==> src/rtl/rectangle80_decrypt_if.sv <==
// Request/response bundle for the RECTANGLE-80 decryption core.
// Ports: Start, cipherText, key (requester to core); plainText, plainReady, Busy (core to requester).
interface rectangle80_decrypt_if;
    logic        Start;
    logic [63:0] cipherText;
    logic [79:0] key;
    logic [63:0] plainText;
    logic        plainReady;
    logic        Busy;

    modport master (
        output Start,
        output cipherText,
        output key,
        input  plainText,
        input  plainReady,
        input  Busy
    );

    modport slave (
        input  Start,
        input  cipherText,
        input  key,
        output plainText,
        output plainReady,
        output Busy
    );
endinterface

==> src/rtl/rectangle80_decrypt.sv <==
// Iterative RECTANGLE-80 decryption: expands all round keys forward into a key file, then runs inverse rounds.
// Ports: Clk, RstN (async active-low), Enable (global advance), bus (slave side of rectangle80_decrypt_if).
module rectangle80_decrypt #(
    parameter int ROUNDS = 25
) (
    input  logic                 Clk,
    input  logic                 RstN,
    input  logic                 Enable,
    rectangle80_decrypt_if.slave bus
);

    // Nibble tables packed with entry 0 in the low nibble.
    localparam logic [63:0] SBOX = 64'h24F8_D30B_97E1_AC56;
    localparam logic [63:0] SINV = 64'hD5B2_837C_601E_AF49;
    localparam logic [4:0]  LAST = 5'(ROUNDS - 1);

    typedef enum logic [1:0] {
        IDLE,
        EXPAND,
        DECRYPT
    } fsm_t;

    fsm_t        fsm;
    logic [4:0]  cnt;
    logic [4:0]  rc;
    logic [63:0] state_q;
    logic [79:0] kreg;
    logic [63:0] kfile [ROUNDS+1];
    logic [63:0] plain_q;
    logic        ready_q;
    logic        busy_q;

    logic [79:0] step;
    logic [63:0] inv;
    logic [4:0]  rc_next;

    function automatic logic [3:0] sub(input logic [63:0] tbl,
                                       input logic [3:0]  x);
        return tbl[{x, 2'b00} +: 4];
    endfunction

    // Forward key schedule step; the S-box touches only columns 0..3
    // of rows 0..3, and row4' takes the substituted row0.
    function automatic logic [79:0] key_step(input logic [79:0] k,
                                             input logic [4:0]  c);
        logic [15:0] r [5];
        logic [15:0] o0;
        logic [15:0] o3;
        logic [3:0]  n;
        for (int i = 0; i < 5; i++) begin
            r[i] = k[16*i +: 16];
        end
        for (int j = 0; j < 4; j++) begin
            n = {r[3][j], r[2][j], r[1][j], r[0][j]};
            n = sub(SBOX, n);
            {r[3][j], r[2][j], r[1][j], r[0][j]} = n;
        end
        o0      = {r[0][7:0], r[0][15:8]} ^ r[1];
        o3      = {r[3][3:0], r[3][15:4]} ^ r[4];
        o0[4:0] = o0[4:0] ^ c;
        return {r[0], o3, r[3], r[2], o0};
    endfunction

    // InvShiftRow, InvSubColumn, then round-key addition.
    function automatic logic [63:0] inv_round(input logic [63:0] s,
                                              input logic [63:0] rk);
        logic [15:0] r [4];
        logic [3:0]  n;
        r[0] = s[15:0];
        r[1] = {s[16],  s[31:17]};
        r[2] = {s[43:32], s[47:44]};
        r[3] = {s[60:48], s[63:61]};
        for (int j = 0; j < 16; j++) begin
            n = {r[3][j], r[2][j], r[1][j], r[0][j]};
            n = sub(SINV, n);
            {r[3][j], r[2][j], r[1][j], r[0][j]} = n;
        end
        return {r[3], r[2], r[1], r[0]} ^ rk;
    endfunction

    assign step    = key_step(kreg, rc);
    assign inv     = inv_round(state_q, kfile[cnt]);
    assign rc_next = {rc[3:0], rc[4] ^ rc[2]};

    always_ff @(posedge Clk or negedge RstN) begin
        if (!RstN) begin
            fsm     <= IDLE;
            cnt     <= '0;
            rc      <= 5'h01;
            state_q <= '0;
            kreg    <= '0;
            plain_q <= '0;
            ready_q <= 1'b0;
            busy_q  <= 1'b0;
            for (int i = 0; i <= ROUNDS; i++) begin
                kfile[i] <= '0;
            end
        end else if (Enable) begin
            ready_q <= 1'b0;
            unique case (fsm)
                IDLE: begin
                    if (bus.Start) begin
                        state_q  <= bus.cipherText;
                        kreg     <= bus.key;
                        kfile[0] <= bus.key[63:0];
                        rc       <= 5'h01;
                        cnt      <= '0;
                        busy_q   <= 1'b1;
                        fsm      <= EXPAND;
                    end
                end
                EXPAND: begin
                    kreg             <= step;
                    kfile[cnt+5'd1]  <= step[63:0];
                    rc               <= rc_next;
                    // Last subkey is whitened into the state on the
                    // same edge it is written; cnt parks at the top.
                    if (cnt == LAST) begin
                        state_q <= state_q ^ step[63:0];
                        fsm     <= DECRYPT;
                    end else begin
                        cnt <= cnt + 5'd1;
                    end
                end
                DECRYPT: begin
                    state_q <= inv;
                    if (cnt == 5'd0) begin
                        plain_q <= inv;
                        ready_q <= 1'b1;
                        busy_q  <= 1'b0;
                        fsm     <= IDLE;
                    end else begin
                        cnt <= cnt - 5'd1;
                    end
                end
                default: fsm <= IDLE;
            endcase
        end
    end

    assign bus.plainText  = plain_q;
    assign bus.plainReady = ready_q;
    assign bus.Busy       = busy_q;

endmodule

==> src/flat_wrapper.sv <==
// flat-port wrapper written by rule: the top's interface ports become plain ports
module rectangle80_decrypt_flat 
#(
    parameter int ROUNDS = 25
)
  (Clk, RstN, Enable, bus_Start, bus_cipherText, bus_key, bus_plainText, bus_plainReady, bus_Busy);
  rectangle80_decrypt_if bus_i ();
  input  logic Clk;
  input  logic RstN;
  input  logic Enable;
  input wire logic [$bits(bus_i.Start)-1:0] bus_Start;
  input wire logic [$bits(bus_i.cipherText)-1:0] bus_cipherText;
  input wire logic [$bits(bus_i.key)-1:0] bus_key;
  output wire logic [$bits(bus_i.plainText)-1:0] bus_plainText;
  output wire logic [$bits(bus_i.plainReady)-1:0] bus_plainReady;
  output wire logic [$bits(bus_i.Busy)-1:0] bus_Busy;
  assign bus_i.Start = bus_Start;
  assign bus_i.cipherText = bus_cipherText;
  assign bus_i.key = bus_key;
  assign bus_plainText = bus_i.plainText;
  assign bus_plainReady = bus_i.plainReady;
  assign bus_Busy = bus_i.Busy;
  rectangle80_decrypt #(.ROUNDS(ROUNDS)) u_core (.Clk(Clk), .RstN(RstN), .Enable(Enable), .bus(bus_i));
endmodule
==> config.mk <==
export PLATFORM = asap7
export DESIGN_NAME = rectangle80_decrypt_flat
export DESIGN_NICKNAME = d
export VERILOG_FILES = /design/src/rtl/rectangle80_decrypt_if.sv /design/src/rtl/rectangle80_decrypt.sv /design/src/flat_wrapper.sv
export SDC_FILE = /design/constraint.sdc
export NUM_CORES = 2
export LEC_CHECK = 0
export BUFFER_PORTS_ARGS = -buffer_cell BUFx2_ASAP7_75t_R
export CELL_PAD_IN_SITES_DETAIL_PLACEMENT = 2
export CELL_PAD_IN_SITES_GLOBAL_PLACEMENT = 2
export CORE_MARGIN = 3
export CORE_UTILIZATION = 35
export CORNER = BC
export DETAILED_ROUTE_END_ITERATION = 8
export PLACE_DENSITY_LB_ADDON = 0.1
export SKIP_LAST_GASP = 1
export SYNTH_ARGS = -nofsm -noshare
export SYNTH_HDL_FRONTEND = slang
export SYNTH_SLANG_ARGS = --single-unit
export TNS_END_PERCENT = 100
==> constraint.sdc <==
# times in ps, capacitances in fF
create_clock -name Clk -period 320 [get_ports Clk]
set_clock_uncertainty 15 [all_clocks]
set_input_delay 32 -clock Clk [delete_from_list [all_inputs] [get_ports Clk]]
set_output_delay 32 -clock Clk [all_outputs]
set_load 5 [all_outputs]
==> key figures <==
Outcome
  – Status: complete, but fails checks
  – Failing checks: setup timing

Global route
  – Number of global-route vias before repair: roughly 110k
  – Remaining Overflow, GRT: 0
  – First-pass GRT wire length: 86300 um
  – Overall Global Routing Usage: 14.2%
  – Largest net degree at the start of global routing: 96

Worst setup path
  – Critical Path, Cell by Cell: BUFx10 -> BUFx6f -> BUFx12f -> BUFx12f -> NAND2x1 -> OA211x2 -> OR3x1 -> OA211x2 -> AO211x2 -> XNOR2x2 -> AOI22x1
  – R2r setup slk: -30 ps
  – CP delay by family, top: compound AO/OA/AOI/OAI gates
  – Peak fanout along the critical path: 12
  – Reg2reg end: u_core.bus.plainText[62]
  – CP bufs+invs: 4
  – CP Launch Type: register
  – Slowest cell on crit path: DFFASRHQNx1
  – R2r worst-path depth: 11
  – CP max stage delay: 48 ps
  – Crit. Startpoint: u_core.cnt[1]
  – Reg-to-reg startpoint: u_core.cnt[1]
  – Critical Path End Type: register
  – Worst EP arrival: 418 ps
  – CP required: 388 ps
  – Setup CP Type: reg -> reg

Drt
  – DRC: 0
  – DRT iter0 DRCs: around 3000
  – Via count: around 130k
  – Post-DR wirelength/cell: approximately 4.4 um
  – Antenna viol nets, final: 0
  – Total wire length: approximately 65000 um
  – M2 WL: approximately 24000 um
  – DR WL M3: 31100 um
  – WL M4: around 7700 um
  – Vias per inst: 8.60
  – DR pass1 iterations: 5

STA
  – Slew Viols, Final: 0
  – Tcrit/Tclk final: 109%
  – Final setup viols: 536
  – PnR worst setup slack: -29.7 ps
  – Final worst path period need: 350 ps
  – Achievable Freq: ~2900 MHz
  – Actual slew at the worst max-slew pin: around 270 ps
  – Worst slew margin: 14.2%
  – Setup repair after global routing missed its margin: yes
  – Fin Hold WS: 24.3 ps
  – Fin. Hold Viols: 0

Floorplan
  – Full die area: 5190 sq um
  – Initial core utilization: between 30% and 40%
  – Row count: 243
  – Number of I/O pins: ~210
  – Die extent in y: between 70 and 80 um
  – Die X: 72.0 um
  – Total core area: between 4000 and 5000 sq um

Synth
  – Area leader, netlist: DFFASRHQNx1
  – Top-count cell post-synth: DFFASRHQNx1
  – Mapped Cells: 10500
  – Synth cell count leaders: DFFASRHQNx1 (1886), NAND2x1 (1601), OA21x2 (1518), BUFx2 (934), INVx1 (754)
  – Synth warnings: 1
  – Post-synth top area share: 46.9%
  – Synth unique cells: 45
  – Sequential share of the synthesized area: 46.9%
  – Largest cells by area after synthesis: DFFASRHQNx1 (47%), OA21x2 (10%), NAND2x1 (9.2%)
  – Ys flop type: DFFASRHQNx1
  – #FFs+latches synth: between 1500 and 2000
  – Synth async-reset ratio: 100%
  – Syn_area_per_cell: 0.145 sq um
  – Post-Syn Area: 1530 sq um

Placement
  – Pre-CTS WS: -17.7 ps
  – Port Buf Inserts: between 200 and 250
  – Placed cells: 13300
  – Hpwl dp: 44500 um
  – RD Place Congestion: 0.619
  – Placed cell area: between 1500 and 2000 sq um

Layout
  – Post-Layout Inst Area: about 1800 sq um
  – Nets: between 10000 and 15000
  – Finished Layout Cells: 14700
  – Area added between synthesis and finish: 21.0%
  – # fillers: about 26000
  – Share of layout cells above drive strength 1: 42.4%
  – Ant. Diodes: 0

CTS
  – CTS tree: built
  – Worst-path clk slew: roughly 13 ps
  – Clk sink count: 1886
  – Number of H-tree levels: 3
  – Root buf cell: BUFx16f
  – Clk Latency, worst-skew pair: ~110 ps
  – Worst-case clock buffer depth: 4
  – Total CTS buffers: between 100 and 150

Pwr
  – Power, Total: between 0.06 and 0.07 W
  – Max VDD drop: about 0.012 V
  – P per Cell Area: approximately 36000 nW/um^2
  – P_leak: ~1100 nW

Hold path
  – Hold Startpoint: u_core.kfile[1306]
  – Hold path endpoint: u_core.kfile[1306]
  – Hold depth: 1
  – HP Class: reg -> reg

Job
  – Max_cap viols: 0
-- kinds of logic (layout without fill, tap and decap cells) --
family                   count (synthesis)  count (layout)  synth area share [%]
XOR/XNOR                               203             203                  2.14
AO/OA/AOI/OAI                         3571            3571                  25.8
adder cells (fa/ha/maj)                 32              32                 0.275
AND/OR/NAND/NOR                       3051            3051                  17.7
flip-flops                            1886            1886                  46.9
other                                    1            1886               0.00287
buffers and inverters                 1768            3363                  7.16
-- routing by layer --
layer / vias to the layer above / track usage (%) / part of all wire [%]
M1: 40100 / - / -
M2: 77200 / 32.6 / 37
M3: 8666 / 29.1 / 48
M4: 714 / 5.16 / 12
M5: 4 / 2.33 / 2.6
M6: 2 / 0.0635 / 0.046
M7: - / 0.0538 / 0.043
-- sequential cells by signal, indices dropped and copies added (netlist names) --
| name | count |
|---|---|
| u_core.bus.Busy | 1 |
| u_core.bus.plainReady | 1 |
| u_core.bus.plainText | 64 |
| u_core.cnt | 5 |
| u_core.fsm | 2 |
| u_core.kfile | 1664 |
| u_core.kreg | 80 |
| u_core.rc | 5 |
| u_core.state_q | 64 |
-- per-stage QoR --
step	utilization (%)	TNS, ps
6_report	42.7	-5078
5_1_grt	42.7	-7466
4_1_cts	42.5	-1320
3_5_place_dp	38.9	-683
3_3_place_gp	38.9	-499
2_1_floorplan	-	0
-- repair_timing --
| action | in CTS | in global routing |
|---|---|---|
| setup buffers | 55 | 37 |
| gates cloned | 15 | 7 |
| endpoints found under the setup margin | 351 | 774 |
| pin swaps | 40 | 49 |
| gates resized for setup | 148 | 43 |
| hold endpoints to repair | 1768 | 0 |
| hold buffers | 1073 | 0 |
-- placed cells by master, fill, tap and decap left out, drive strengths merged, types with 249 or more instances in the layout --
cell type	count
TIEHI	1886
OA211	536
OA21	1518
NAND2	1603
AND2	430
NOR2	249
BUF	2567
INV	795
DFFASRHQN	1886
OR2	354
AO21	691
-- worst max-delay path by stage --
stage	to	cells after the start
2_1_floorplan	u_core.kfile[806]	10
3_3_place_gp	u_core.state_q[19]	10
3_5_place_dp	u_core.state_q[46]	9
4_1_cts	u_core.state_q[58]	10
5_1_grt	u_core.state_q[58]	10
6_report	u_core.bus.plainText[62]	11
-- report_power, final --
group / internal [W] / switching (W)
Clock: 0.00555 / 0.00359
Combinational: 0.0191 / 0.0197
Sequential: 0.0152 / 0.00370
-- cell type report --
class	count	area, sq um	share of cell area [%]
flip-flops and latches	1886	715	38.8
multi-input cells	6857	704	38.1
repair buffers	2397	227	12.3
tie cells	1886	82.5	4.47
clock buffers	170	58.7	3.18
inverters	755	33.3	1.81
well taps	731	21.3	1.16
clock inverters	41	3.88	0.210
Note: power is estimated with default switching activity, not from simulation.
